## src/rtl/keypad_entry.sv

```systemverilog
// Keypad entry stage: collects key digits into a 5-digit buffer and presents
// whole codes on submit, with clear/backspace/enter, inactivity timeout and lockout.
module keypad_entry #(
  parameter int NUM_DIGITS  = 5,
  parameter int DIGIT_W     = 4,
  parameter int TIMEOUT_CYC = 1000
) (
  input  logic               clk,
  input  logic               rst_n,
  input  logic               key_valid,
  input  logic [DIGIT_W-1:0] key_code,
  input  logic               lockout,
  output logic [DIGIT_W-1:0] digit_a,
  output logic [DIGIT_W-1:0] digit_b,
  output logic [DIGIT_W-1:0] digit_c,
  output logic [DIGIT_W-1:0] digit_d,
  output logic [DIGIT_W-1:0] digit_e,
  output logic               code_valid,
  output logic               entry_busy,
  output logic [2:0]         digit_count,
  output logic               timeout_err,
  output logic               short_err
);
  localparam int TMR_W = (TIMEOUT_CYC > 2) ? $clog2(TIMEOUT_CYC) : 1;
  localparam logic [TMR_W-1:0]   TMR_LAST  = TMR_W'(TIMEOUT_CYC - 1);
  localparam logic [2:0]         CNT_FULL  = 3'(NUM_DIGITS);
  localparam logic [DIGIT_W-1:0] KEY_NINE  = DIGIT_W'(9);
  localparam logic [DIGIT_W-1:0] KEY_CLEAR = DIGIT_W'(10);
  localparam logic [DIGIT_W-1:0] KEY_BKSP  = DIGIT_W'(11);
  localparam logic [DIGIT_W-1:0] KEY_ENTER = DIGIT_W'(14);

  typedef enum logic {S_IDLE, S_ENTRY} state_t;
  typedef logic [NUM_DIGITS-1:0][DIGIT_W-1:0] digits_t;

  state_t           state_q, state_d;
  logic [2:0]       count_q, count_d;
  logic [2:0]       bksp_idx;
  digits_t          buf_q, buf_d;
  digits_t          code_q, code_d;
  logic [TMR_W-1:0] timer_q, timer_d;
  logic             code_valid_q, code_valid_d;
  logic             short_err_q, short_err_d;
  logic             timeout_err_q, timeout_err_d;

  assign bksp_idx = count_q - 3'd1;

  always_comb begin
    count_d       = count_q;
    buf_d         = buf_q;
    code_d        = code_q;
    timer_d       = timer_q;
    code_valid_d  = 1'b0;
    short_err_d   = 1'b0;
    timeout_err_d = 1'b0;

    if (lockout) begin
      // Lockout outranks any key, including an enter in the same cycle.
      count_d = '0;
      buf_d   = '0;
      timer_d = '0;
    end else if (key_valid) begin
      timer_d = '0;
      if (key_code <= KEY_NINE) begin
        if (count_q < CNT_FULL) begin
          buf_d[count_q] = key_code;
          count_d        = count_q + 3'd1;
        end
      end else if (key_code == KEY_CLEAR) begin
        count_d = '0;
        buf_d   = '0;
      end else if (key_code == KEY_BKSP) begin
        if (count_q != 3'd0) begin
          buf_d[bksp_idx] = '0;
          count_d         = bksp_idx;
        end
      end else if (key_code == KEY_ENTER) begin
        if (count_q == CNT_FULL) begin
          code_d       = buf_q;
          code_valid_d = 1'b1;
        end else if (count_q != 3'd0) begin
          short_err_d = 1'b1;
        end
        count_d = '0;
        buf_d   = '0;
      end
    end else if (state_q == S_ENTRY) begin
      if (timer_q == TMR_LAST) begin
        timeout_err_d = 1'b1;
        count_d       = '0;
        buf_d         = '0;
        timer_d       = '0;
      end else begin
        timer_d = timer_q + TMR_W'(1);
      end
    end

    state_d = (count_d == 3'd0) ? S_IDLE : S_ENTRY;
  end

  always_ff @(posedge clk or negedge rst_n) begin
    if (!rst_n) begin
      state_q       <= S_IDLE;
      count_q       <= '0;
      buf_q         <= '0;
      code_q        <= '0;
      timer_q       <= '0;
      code_valid_q  <= 1'b0;
      short_err_q   <= 1'b0;
      timeout_err_q <= 1'b0;
    end else begin
      state_q       <= state_d;
      count_q       <= count_d;
      buf_q         <= buf_d;
      code_q        <= code_d;
      timer_q       <= timer_d;
      code_valid_q  <= code_valid_d;
      short_err_q   <= short_err_d;
      timeout_err_q <= timeout_err_d;
    end
  end

  assign digit_a     = code_q[0];
  assign digit_b     = code_q[1];
  assign digit_c     = code_q[2];
  assign digit_d     = code_q[3];
  assign digit_e     = code_q[4];
  assign code_valid  = code_valid_q;
  assign short_err   = short_err_q;
  assign timeout_err = timeout_err_q;
  assign digit_count = count_q;
  assign entry_busy  = (count_q != 3'd0);
endmodule
```

## config.mk

```make
export PLATFORM = ihp-sg13g2
export DESIGN_NAME = keypad_entry
export DESIGN_NICKNAME = d
export VERILOG_FILES = /design/src/rtl/keypad_entry.sv
export SDC_FILE = /design/constraint.sdc
export NUM_CORES = 1
export LEC_CHECK = 0
export ABC_AREA = 1
export BUFFER_PORTS_ARGS = -buffer_cell sg13g2_buf_2
export CAP_MARGIN = 20
export CORE_ASPECT_RATIO = 2
export CORE_UTILIZATION = 35
export CTS_CLUSTER_SIZE = 8
export DETAILED_ROUTE_END_ITERATION = 8
export RECOVER_POWER = 25
export SLEW_MARGIN = 20
export SYNTH_ARGS = -nofsm -noshare
export SYNTH_HDL_FRONTEND = slang
export SYNTH_SLANG_ARGS = --single-unit
```

## constraint.sdc

```tcl
create_clock -name clk -period 1.5 [get_ports clk]
set_clock_uncertainty 0.05 [all_clocks]
set_input_delay 0.15 -clock clk [delete_from_list [all_inputs] [get_ports clk]]
set_output_delay 0.15 -clock clk [all_outputs]
set_load 0.02 [all_outputs]
```

==> results of run 1 <==
==> cell type report <==
cell class / instances / area share
flip-flops and latches: 57 / 0.423
multi-input cells: 254 / 0.350
clock buffers: 17 / 0.114
repair buffers: 67 / 0.0831
inverters: 29 / 0.0242
clock inverters: 7 / 0.00578
==> power by group through the flow <==
stage	Combinational, mW	Clock [mW]	Sequential (mW)
2_1_floorplan	0.0823	0	2.11
5_1_grt	0.168	2.28	2.10
6_report	0.151	2.18	2.10
3_3_place_gp	0.149	0	2.12
4_1_cts	0.151	2.22	2.10
3_5_place_dp	0.151	0	2.12
==> logic make-up after synthesis <==
group,Yosys count
AOI/OAI and AO/OA,34
buffers and inverters,39
DFF,57
muxes,20
and+or+nand+nor,200
==> layout by cell type, fill, tap and decap left out, drive strengths merged <==
cell type / count
a21oi: 29
and2: 2
buf: 84
dfrbpq: 57
inv: 36
mux2: 20
nand2: 101
nand2b: 1
nand3: 52
nand4: 2
nor2: 26
nor2b: 1
nor3: 12
nor4: 2
o21ai: 5
or2: 1
==> path summary, 6_finish.rpt <==
kind	cells past startpoint	slack [ns]	end	startpoint
worst max-delay path	9	0.13	buf_q[2]$_DFFE_PN0P_	state_q$_DFF_PN0_
worst min-delay path	4	0.07	timer_q[1]$_DFFE_PN0P_	lockout
worst max register to register	9	0.13	buf_q[2]$_DFFE_PN0P_	state_q$_DFF_PN0_
worst min register to register	1	0.23	timer_q[9]$_DFFE_PN0P_	timer_q[9]$_DFFE_PN0P_
max in group asynchronous	3	0.78	digit_count[0]$_DFF_PN0_	rst_n
min in group asynchronous	1	0.08	buf_q[6]$_DFFE_PN0P_	rst_n
==> stage by stage <==
| step | instance area [µm²] | power (mW) | worst slack (ns) | cells | hold WS, ns |
|---|---|---|---|---|---|
| 4_1_cts | 6600 | 4.47 | 0.135 | 431 | 0.0146 |
| 5_1_grt | 6600 | 4.55 | 0.00217 | 431 | 0.0542 |
| 3_5_place_dp | 5820 | 2.27 | 0.130 | 407 | 0.231 |
| 2_1_floorplan | 5360 | 2.20 | 0.345 | 350 | 0.197 |
| 3_3_place_gp | 5820 | 2.27 | 0.146 | 407 | 0.229 |
| 6_report | 6600 | 4.43 | 0.132 | 431 | 0.0673 |
==> state kept, by name (all words and copies together), names as in the netlist <==
signal	count
timeout_err	1
digit_a	4
short_err	1
digit_b	4
digit_c	4
digit_d	4
code_valid	1
buf_q	20
timer_q	10
state_q	1
digit_count	3
digit_e	4
==> layer usage <==
layer | vias up | wire length [µm] | GRT usage
Metal5 | - | 0 | 0
Metal4 | 0 | 443 | 0
Metal3 | 80 | 3870 | 0.0746
Metal2 | 1231 | 6380 | 0.179
Metal1 | 1372 | - | -
==> worst max-delay path: stages (launching register included) <==
cell	delay [ns]
dfrbpq_1	0.24
inv_1	0.12
nor3_1	0.16
nand2_2	0.08
nand2_2	0.10
inv_2	0.08
a21oi_2	0.08
buf_1	0.17
nand3_1	0.12
nand2_1	0.05
==> Yosys cell counts (all sizes together) <==
master  number
dfrbpq      57
mux2        20
a21oi       29
o21ai        5
nor3        12
or2          1
nor4         2
nand4        2
nand3       52
and2         2
inv         29
nand2      101
nand2b       1
buf         10
nor2b        1
nor2        26
==> flow_metrics.tcl, run 1 <==
set metrics [dict create \
    clkSinkCount 57 \
    power_frac_seq 0.474 \
    grt_pass1_vias 2512 \
    fin_util 0.446 \
    synth-simple-area-share 0.304 \
    critPathLaunchType "flop" \
    grt_pass1_wl_um 16800 \
    swShare 0.158 \
    drv_cap 0 \
    core_area_um2 14800 \
    setup_viol 0 \
    maxSlewViolCount 0 \
    synthToLayoutAreaGrowth_pct 23.1 \
    place.gp.congestion 0.487 \
    p_switching_mw 0.698 \
    criticalPathCategory "reg -> reg" \
    clock_latency_ns 0.29 \
    clockPowerShare 0.492 \
    timing_hold_violations_final 0 \
    synth_top_area_cell "dfrbpq_1" \
    syn_area_per_cell_um2 15.3 \
    htreeDepth 4 \
    synth_comb_area_leader "simple AND/OR/NAND/NOR gates" \
    seqCellArea_um2 2790 \
    grt_max_degree 17 \
    period_share 0.912 \
    synth_cell_types 23 \
    final.setup.tns_ns 0 \
    worst_hold_path_type "in -> reg" \
    synth_top_area_share 0.521 \
    routedWlPerCell_um 24.8 \
    synth_seq_area_share 0.521 \
    drv_fanout 1 \
    fmax_mhz 731 \
    start_util 0.363 \
    p_leak_nw 548 \
    clk_pin_slew_ns 0.03 \
    layout.nets 434 \
    antennaDiodeCount 0 \
    tritoncts "built" \
    num_vias 2683 \
    synth-compound-area-share 0.0586 \
    syn_area_um2 5360 \
    routed_via_density 6.23 \
    tap_cells 0 \
    die_h_um 210 \
    fillers 906 \
    irDropWorstVdd_uv 7890 \
    ioPinCount 35 \
    cts_setup_buffers 0 \
    cp-end-kind "flop" \
    synthMuxAreaShare 0.0677 \
    clockRootBuffer "buf_8" \
    clockBufferDepth 2 \
    synth_xor_area_frac 0 \
    multi_input_area_um2 2310 \
    hold_buffers 0 \
    yosysWarnings 1 \
    dieArea_um2 25700 \
    period_needed_ns 1.37 \
    ys_ff_latch 57 \
    routed_wl_um 10700 \
    grt_remaining_overflow 0 \
    dr.first_iter.drc_count 195 \
    status "complete, but fails checks" \
    num_rows 45 \
    worstPathArrival_ns 1.49 \
    io_buffers 34 \
    drtAntennaViolNets 0 \
    cts_buffers 17 \
    drive_gt1_frac 0.146 \
    required_ns 1.62 \
    synth_cells 350 \
    syn_nets 358 \
    synth_area_leaders "dfrbpq_1 52%, nand2_1 13%, nand3_1 8.8%" \
    antenna_found_initial 0 \
    internal_power_mw 3.73 \
    first_pass_iters 4 \
    die_w_um 122 \
    cts-resized-gates 0 \
    drc 0 \
    powerDensity_nw_per_um2 672 \
    combPwrFrac 0.034 \
    place_hpwl_um 8340 \
    cp_max_fo 8 \
    rsz0062_at_grt "false" \
    relSlewSlack 0.878 \
    violations "fanout limit" \
    tightest_slew_ns 0.305 \
    gr-usage-all-layers 0.0598 \
]
(Power assumes the default switching activity.)
==> inputs of run 2 (changes only) <==
--- a/config.mk
+++ b/config.mk
@@ -5,13 +5,14 @@
 export SDC_FILE = /design/constraint.sdc
 export NUM_CORES = 1
 export LEC_CHECK = 0
-export ABC_AREA = 1
 export BUFFER_PORTS_ARGS = -buffer_cell sg13g2_buf_2
 export CAP_MARGIN = 20
 export CORE_ASPECT_RATIO = 2
 export CORE_UTILIZATION = 35
 export CTS_CLUSTER_SIZE = 8
 export DETAILED_ROUTE_END_ITERATION = 8
+export HOLD_SLACK_MARGIN = 0.05
+export PLACE_DENSITY = 0.62
 export RECOVER_POWER = 25
 export SLEW_MARGIN = 20
 export SYNTH_ARGS = -nofsm -noshare
==> run 2 against run 1 <==
  * The run still ends with fanout limit unresolved
  * Synthesized cell count shrank 30%
  * Sequential cell count is the same
  * Utilization grew 1.5 points
  * Design area shrank 6.7%
  * Sequential power is essentially flat
  * Total power is essentially flat
  * Highest routed layer is now Metal5
==> flow_metrics.tcl, run 2 <==
set metrics [dict create \
    cp_max_fo 5 \
    pre_cts_slack_ns -0.000740 \
    grt_remaining_overflow 0 \
    synth_xor_area_frac 0.0336 \
    final.setup.tns_ns 0 \
    fin_ws_ns 0.108 \
    highest_layer "Metal5" \
    die_w_um 117 \
    synth-compound-area-share 0.0935 \
    place_hpwl_um 6900 \
    required_ns 1.60 \
    regMostFlops "buf_q" \
    synth_seq_area_share 0.588 \
    worst_hold_path_type "in -> reg" \
    dr_wl_metal4_um 588 \
    slowest_stage "or4_1" \
    clockRootBuffer "buf_8" \
    top_regs "buf_q x20, timer_q x10" \
    cp_top_family "simple AND/OR/NAND/NOR gates" \
    maxSlewViolCount 0 \
    syn_nets 252 \
    core_area_um2 13300 \
    io_buffers 34 \
    synth_ff_type "dfrbpq_1" \
    critPathLaunchType "flop" \
    p_leak_nw 486 \
    clk_pin_slew_ns 0.03 \
    rr_endpoint "buf_q[1]$_DFFE_PN0P_" \
    powerDensity_nw_per_um2 720 \
    syn_area_um2 4750 \
    fmax_mhz 718 \
    synthMuxAreaShare 0.0802 \
    num_rows 43 \
    cp-end-kind "flop" \
    worstPathArrival_ns 1.50 \
    postPlaceCellArea_um2 5280 \
    layout.nets 341 \
    postLayoutCellArea_um2 6160 \
    setup_viol 0 \
    rsz0062_at_grt "false" \
    grt_max_degree 17 \
    drv_cap 0 \
    cts_buffers 17 \
    die_h_um 200 \
    yosysWarnings 1 \
    critPathMaxStageDelay_ns 0.22 \
    layout_commonest_cell "dfrbpq_1" \
    clock_latency_ns 0.29 \
    violations "fanout limit" \
    num_vias 2097 \
    wl_metal2_um 5070 \
    htreeDepth 4 \
    grt_pass1_wl_um 14100 \
    synth_area_leaders "dfrbpq_1 59%, mux2_1 8.0%, a21o_1 4.0%" \
    clockBufferDepth 2 \
    fillers 799 \
    grt_pass1_vias 2100 \
    reg2reg_from "timer_q[2]$_DFFE_PN0P_" \
    routed_via_density 6.20 \
    drtAntennaViolNets 0 \
    ys_ff_latch 57 \
    worst-r2r-cell-count 7 \
    synthTopCellsByCount "57 x dfrbpq_1, 22 x nand2_1, 21 x mux2_1" \
    dp_cells 305 \
    period_share 0.928 \
    synth_cells 244 \
    antenna_found_initial 0 \
    synth-simple-area-share 0.187 \
    tightest_slew_ns 0.261 \
    worst-r2r-setup-slack_ns 0.11 \
    synth_cell_types 28 \
    drive_gt1_frac 0.142 \
    timing_hold_violations_final 0 \
    clkSinkCount 57 \
    place.gp.congestion 0.475 \
    hp-start "key_code[2]" \
    synth_comb_area_leader "simple AND/OR/NAND/NOR gates" \
    criticalPathCategory "reg -> reg" \
    yosysMostFrequentCell "dfrbpq_1" \
    crit_path_start "timer_q[2]$_DFFE_PN0P_" \
    relSlewSlack 0.896 \
    hold_path_depth 3 \
    timing.hold.ws_ns 0.0640 \
    tap_cells 0 \
    fin_cells 338 \
    cp_num_buf_inv 1 \
    first_pass_iters 4 \
    synth_top_area_share 0.588 \
    start_util 0.356 \
    drv_fanout 1 \
    dr.first_iter.drc_count 153 \
    status "complete, but fails checks" \
    gr-usage-all-layers 0.0572 \
    routed_wl_um 8790 \
    routedWlPerCell_um 26.0 \
    drc 0 \
    irDropWorstVdd_uv 8000 \
    final_cell_mix "55 x dfrbpq_1, 44 x buf_1, 26 x buf_2, 22 x nand2_1, 21 x mux2_1" \
    synthToLayoutAreaGrowth_pct 29.6 \
    period_needed_ns 1.39 \
    largest_reg_flops 20 \
    tritoncts "built" \
    dieArea_um2 23500 \
    syn_area_per_cell_um2 19.5 \
    synth_top_area_cell "dfrbpq_1" \
    whs_endpoint "buf_q[2]$_DFFE_PN0P_" \
    antennaDiodeCount 0 \
    ioPinCount 35 \
    cp_cell_sequence "nand4_1 -> or4_1 -> o21ai_1 -> or2_2 -> nand4_1 -> buf_2 -> o21ai_1" \
    dr_wl_metal3_um 3090 \
]
[run 2: changes by cell type in the layout (fill, tap and decap cells not counted), moves of 6 or more]
cell      delta
buf_1       +11
nand2_2      -6
nand3_1     -48
inv_1       -22
nand2_1     -73
xor2_1       +6
a21o_1      +15
nand2b_1     +8
o21ai_1     +15
a21oi_1     -24
buf_2        -8
[run 2: per-stage QoR]
step / utilization / power, mW
after floorplan: - / 2.18
after global placement: 0.396 / 2.26
after detailed placement: 0.396 / 2.26
after CTS: 0.461 / 4.47
after global routing: 0.461 / 4.56
final: 0.461 / 4.43
[run 2: logic make-up (layout without fill, tap and decap cells)]
| logic type | after synthesis | in the layout |
|---|---|---|
| AOI/OAI and AO/OA | 42 | 42 |
| xor gates and xnor gates | 11 | 11 |
| buffers and inverters | 13 | 107 |
| DFF | 57 | 57 |
| muxes | 21 | 21 |
| and+or+nand+nor | 100 | 100 |
[run 2: area by class of cell]
cell class,count,area [µm²],area share
flip-flops and latches,57,2800,0.454
multi-input cells,174,1870,0.304
clock buffers,17,749,0.122
repair buffers,77,666,0.108
clock inverters,7,38.1,0.00619
inverters,6,32.7,0.00531
[run 2: metal layers]
metal,vias to the layer above,global-route usage
Metal1,1090,-
Metal5,-,0
Metal3,77,0.0704
Metal2,927,0.172
Metal4,3,0
[run 2: timing repair]
action / CTS / global route
pin swaps: 1 / 6
hold endpoints to repair: 8 / 0
setup buffers: 1 / 3
gates resized for setup: 0 / 2
hold buffers: 5 / 0
setup endpoints to repair: 3 / 16
[run 2: how the worst max path moves through the flow]
stage	endpoint	slack (ns)	cells after the start
finish	buf_q[1]$_DFFE_PN0P_	0.11	7
global route	buf_q[1]$_DFFE_PN0P_	0.01	7
CTS	buf_q[7]$_DFFE_PN0P_	0.04	6
detailed placement	buf_q[1]$_DFFE_PN0P_	-0.0007	7
global placement	digit_b[0]$_DFFE_PN0P_	0.02	7
floorplan	buf_q[0]$_DFFE_PN0P_	0.09	6
[run 2: worst min-delay path: stages]
cell      delay (ns)
buf_2           0.09
nand2b_1        0.07
o21ai_1         0.05
[run 2: power breakdown]
part,total [mW],internal (mW),switching (mW)
Sequential,2.09,2.08,0.00857
Clock,2.18,1.61,0.573
Combinational,0.165,0.0596,0.105
==> inputs of run 3 (changes only) <==
--- a/config.mk
+++ b/config.mk
@@ -13,7 +13,6 @@
 export DETAILED_ROUTE_END_ITERATION = 8
 export HOLD_SLACK_MARGIN = 0.05
 export PLACE_DENSITY = 0.62
-export RECOVER_POWER = 25
 export SLEW_MARGIN = 20
 export SYNTH_ARGS = -nofsm -noshare
 export SYNTH_HDL_FRONTEND = slang
==> run 3 against run 2 <==
  * The flow still finishes with violations (fanout limit)
  * Total power hardly changed
  * Fmax is 0.20% lower
  * Sequential cell count stayed put
  * First-iteration DRC count is 16% higher
  * Die area stayed put
  * Critical path depth stayed put
  * Global-route usage stayed put
==> flow_metrics.tcl, run 3 (synthesis results as in run 2) <==
set metrics [dict create \
    drtAntennaViolNets 0 \
    wl_metal2_um 5270 \
    clockPowerShare 0.492 \
    routed_via_density 6.21 \
    maxSlewViolCount 0 \
    cp_cell_sequence "nand4_1 -> or4_1 -> o21ai_1 -> or2_2 -> nand4_1 -> buf_2 -> o21ai_1" \
    layout_commonest_cell "dfrbpq_1" \
    clkSinkCount 57 \
    period_share 0.930 \
    irDropWorstVdd_uv 8060 \
    grt_remaining_overflow 0 \
    worstPathArrival_ns 1.50 \
    internal_power_mw 3.74 \
    gr-usage-all-layers 0.0572 \
    fmax_mhz 717 \
    clk_pin_slew_ns 0.03 \
    dr_wl_metal4_um 421 \
    cp_max_fo 5 \
    worst_hold_path_type "in -> reg" \
    dieArea_um2 23500 \
    place_hpwl_um 6900 \
    first_pass_iters 4 \
    combPwrFrac 0.037 \
    num_vias 2099 \
    ioPinCount 35 \
    clockBufferDepth 2 \
    clock_latency_ns 0.29 \
    grt_pass1_wl_um 14100 \
    start_util 0.356 \
    cp-end-kind "flop" \
    timing_hold_violations_final 0 \
    dr.first_iter.drc_count 178 \
    drv_fanout 1 \
    tightest_slew_ns 0.275 \
    antennaDiodeCount 0 \
    num_rows 43 \
    cp_top_family "simple AND/OR/NAND/NOR gates" \
    htreeDepth 4 \
    postLayoutCellArea_um2 6180 \
    power_frac_seq 0.471 \
    clockRootBuffer "buf_8" \
    synthToLayoutAreaGrowth_pct 30.1 \
    largest_reg_flops 20 \
    drv_cap 0 \
    violations "fanout limit" \
    die_h_um 200 \
    grt_max_degree 17 \
    pre_cts_slack_ns -0.000740 \
    swShare 0.156 \
    relSlewSlack 0.890 \
    cp_num_buf_inv 1 \
    core_area_um2 13300 \
    rsz0062_at_grt "false" \
    tritoncts "built" \
    fillers 800 \
    antenna_found_initial 0 \
    io_buffers 34 \
    highest_layer "Metal4" \
    power_mw 4.43 \
    postPlaceCellArea_um2 5280 \
    drive_gt1_frac 0.183 \
    final.setup.tns_ns 0 \
    p_leak_nw 485 \
    top_regs "buf_q x20, timer_q x10" \
    cts_buffers 17 \
    routedWlPerCell_um 26.1 \
    final_cell_mix "55 x dfrbpq_1, 40 x buf_2, 30 x buf_1, 22 x nand2_1, 21 x mux2_1" \
    p_switching_mw 0.690 \
    grt_pass1_vias 2100 \
    drc 0 \
    slowest_stage "or4_1" \
    layout.nets 341 \
    die_w_um 117 \
    critPathMaxStageDelay_ns 0.22 \
    critPathLaunchType "flop" \
    timing.hold.ws_ns 0.0624 \
    required_ns 1.61 \
    place.gp.congestion 0.475 \
    status "complete, but fails checks" \
    tap_cells 0 \
    regMostFlops "buf_q" \
    criticalPathCategory "reg -> reg" \
    period_needed_ns 1.40 \
    fin_ws_ns 0.105 \
    setup_viol 0 \
    powerDensity_nw_per_um2 717 \
    dr_wl_metal3_um 3130 \
    routed_wl_um 8830 \
]
[run 3: changes by cell type in the layout (fill, tap and decap cells not counted)]
cell,previous run,this run
buf_1,44,30
buf_2,26,40
[run 3: final timing paths]
kind	start	endpoint	slack [ns]	depth (start not counted)
min reg2reg	buf_q[5]$_DFFE_PN0P_	buf_q[5]$_DFFE_PN0P_	0.24	2
max in group asynchronous	rst_n	buf_q[6]$_DFFE_PN0P_	0.55	4
min in group asynchronous	rst_n	digit_count[0]$_DFF_PN0_	0.40	2
min	key_code[2]	buf_q[2]$_DFFE_PN0P_	0.06	3
max	timer_q[2]$_DFFE_PN0P_	buf_q[1]$_DFFE_PN0P_	0.10	7
max reg2reg	timer_q[2]$_DFFE_PN0P_	buf_q[1]$_DFFE_PN0P_	0.10	7
[run 3: tightest hold or removal path: cells and delay by family]
| family | cells | cell delay (ns) |
|---|---|---|
| AND/OR/NAND/NOR | 1 | 0.07 |
| AO/OA/AOI/OAI | 1 | 0.05 |
| buffers and inverters | 1 | 0.09 |
[run 3: metal layers]
layer,up-vias,GRT usage
Metal3,71,0.0704
Metal4,0,0
Metal1,1090,-
Metal5,-,0
Metal2,938,0.172
[run 3: repair_timing]
action / 4_1_cts / 5_1_grt
pin swaps: 1 / 6
hold endpoints to repair: 8 / 0
setup endpoints to repair: 3 / 16
hold buffers: 5 / 0
setup buffers: 1 / 3
resized for setup: 0 / 2
[run 3: power groups by stage]
stage / Combinational, mW / Clock (mW) / Sequential, mW
global placement: 0.154 / 0 / 2.10
global route: 0.184 / 2.29 / 2.09
detailed placement: 0.157 / 0 / 2.10
finish: 0.166 / 2.18 / 2.09
floorplan: 0.0771 / 0 / 2.11
CTS: 0.165 / 2.22 / 2.09
[run 3: per-stage QoR]
step,util,cells
after floorplan,-,244
after global placement,0.396,305
after detailed placement,0.396,305
after CTS,0.461,335
after global routing,0.463,338
final,0.463,338
[run 3: area by class of cell]
type / count / area [µm²] / share of cell area
Sequential cell: 57 / 2800 / 0.452
Timing Repair Buffer: 77 / 691 / 0.112
Inverter: 6 / 32.7 / 0.00528
Clock inverter: 7 / 38.1 / 0.00616
Multi-Input combinational cell: 174 / 1870 / 0.303
Clock buffer: 17 / 749 / 0.121
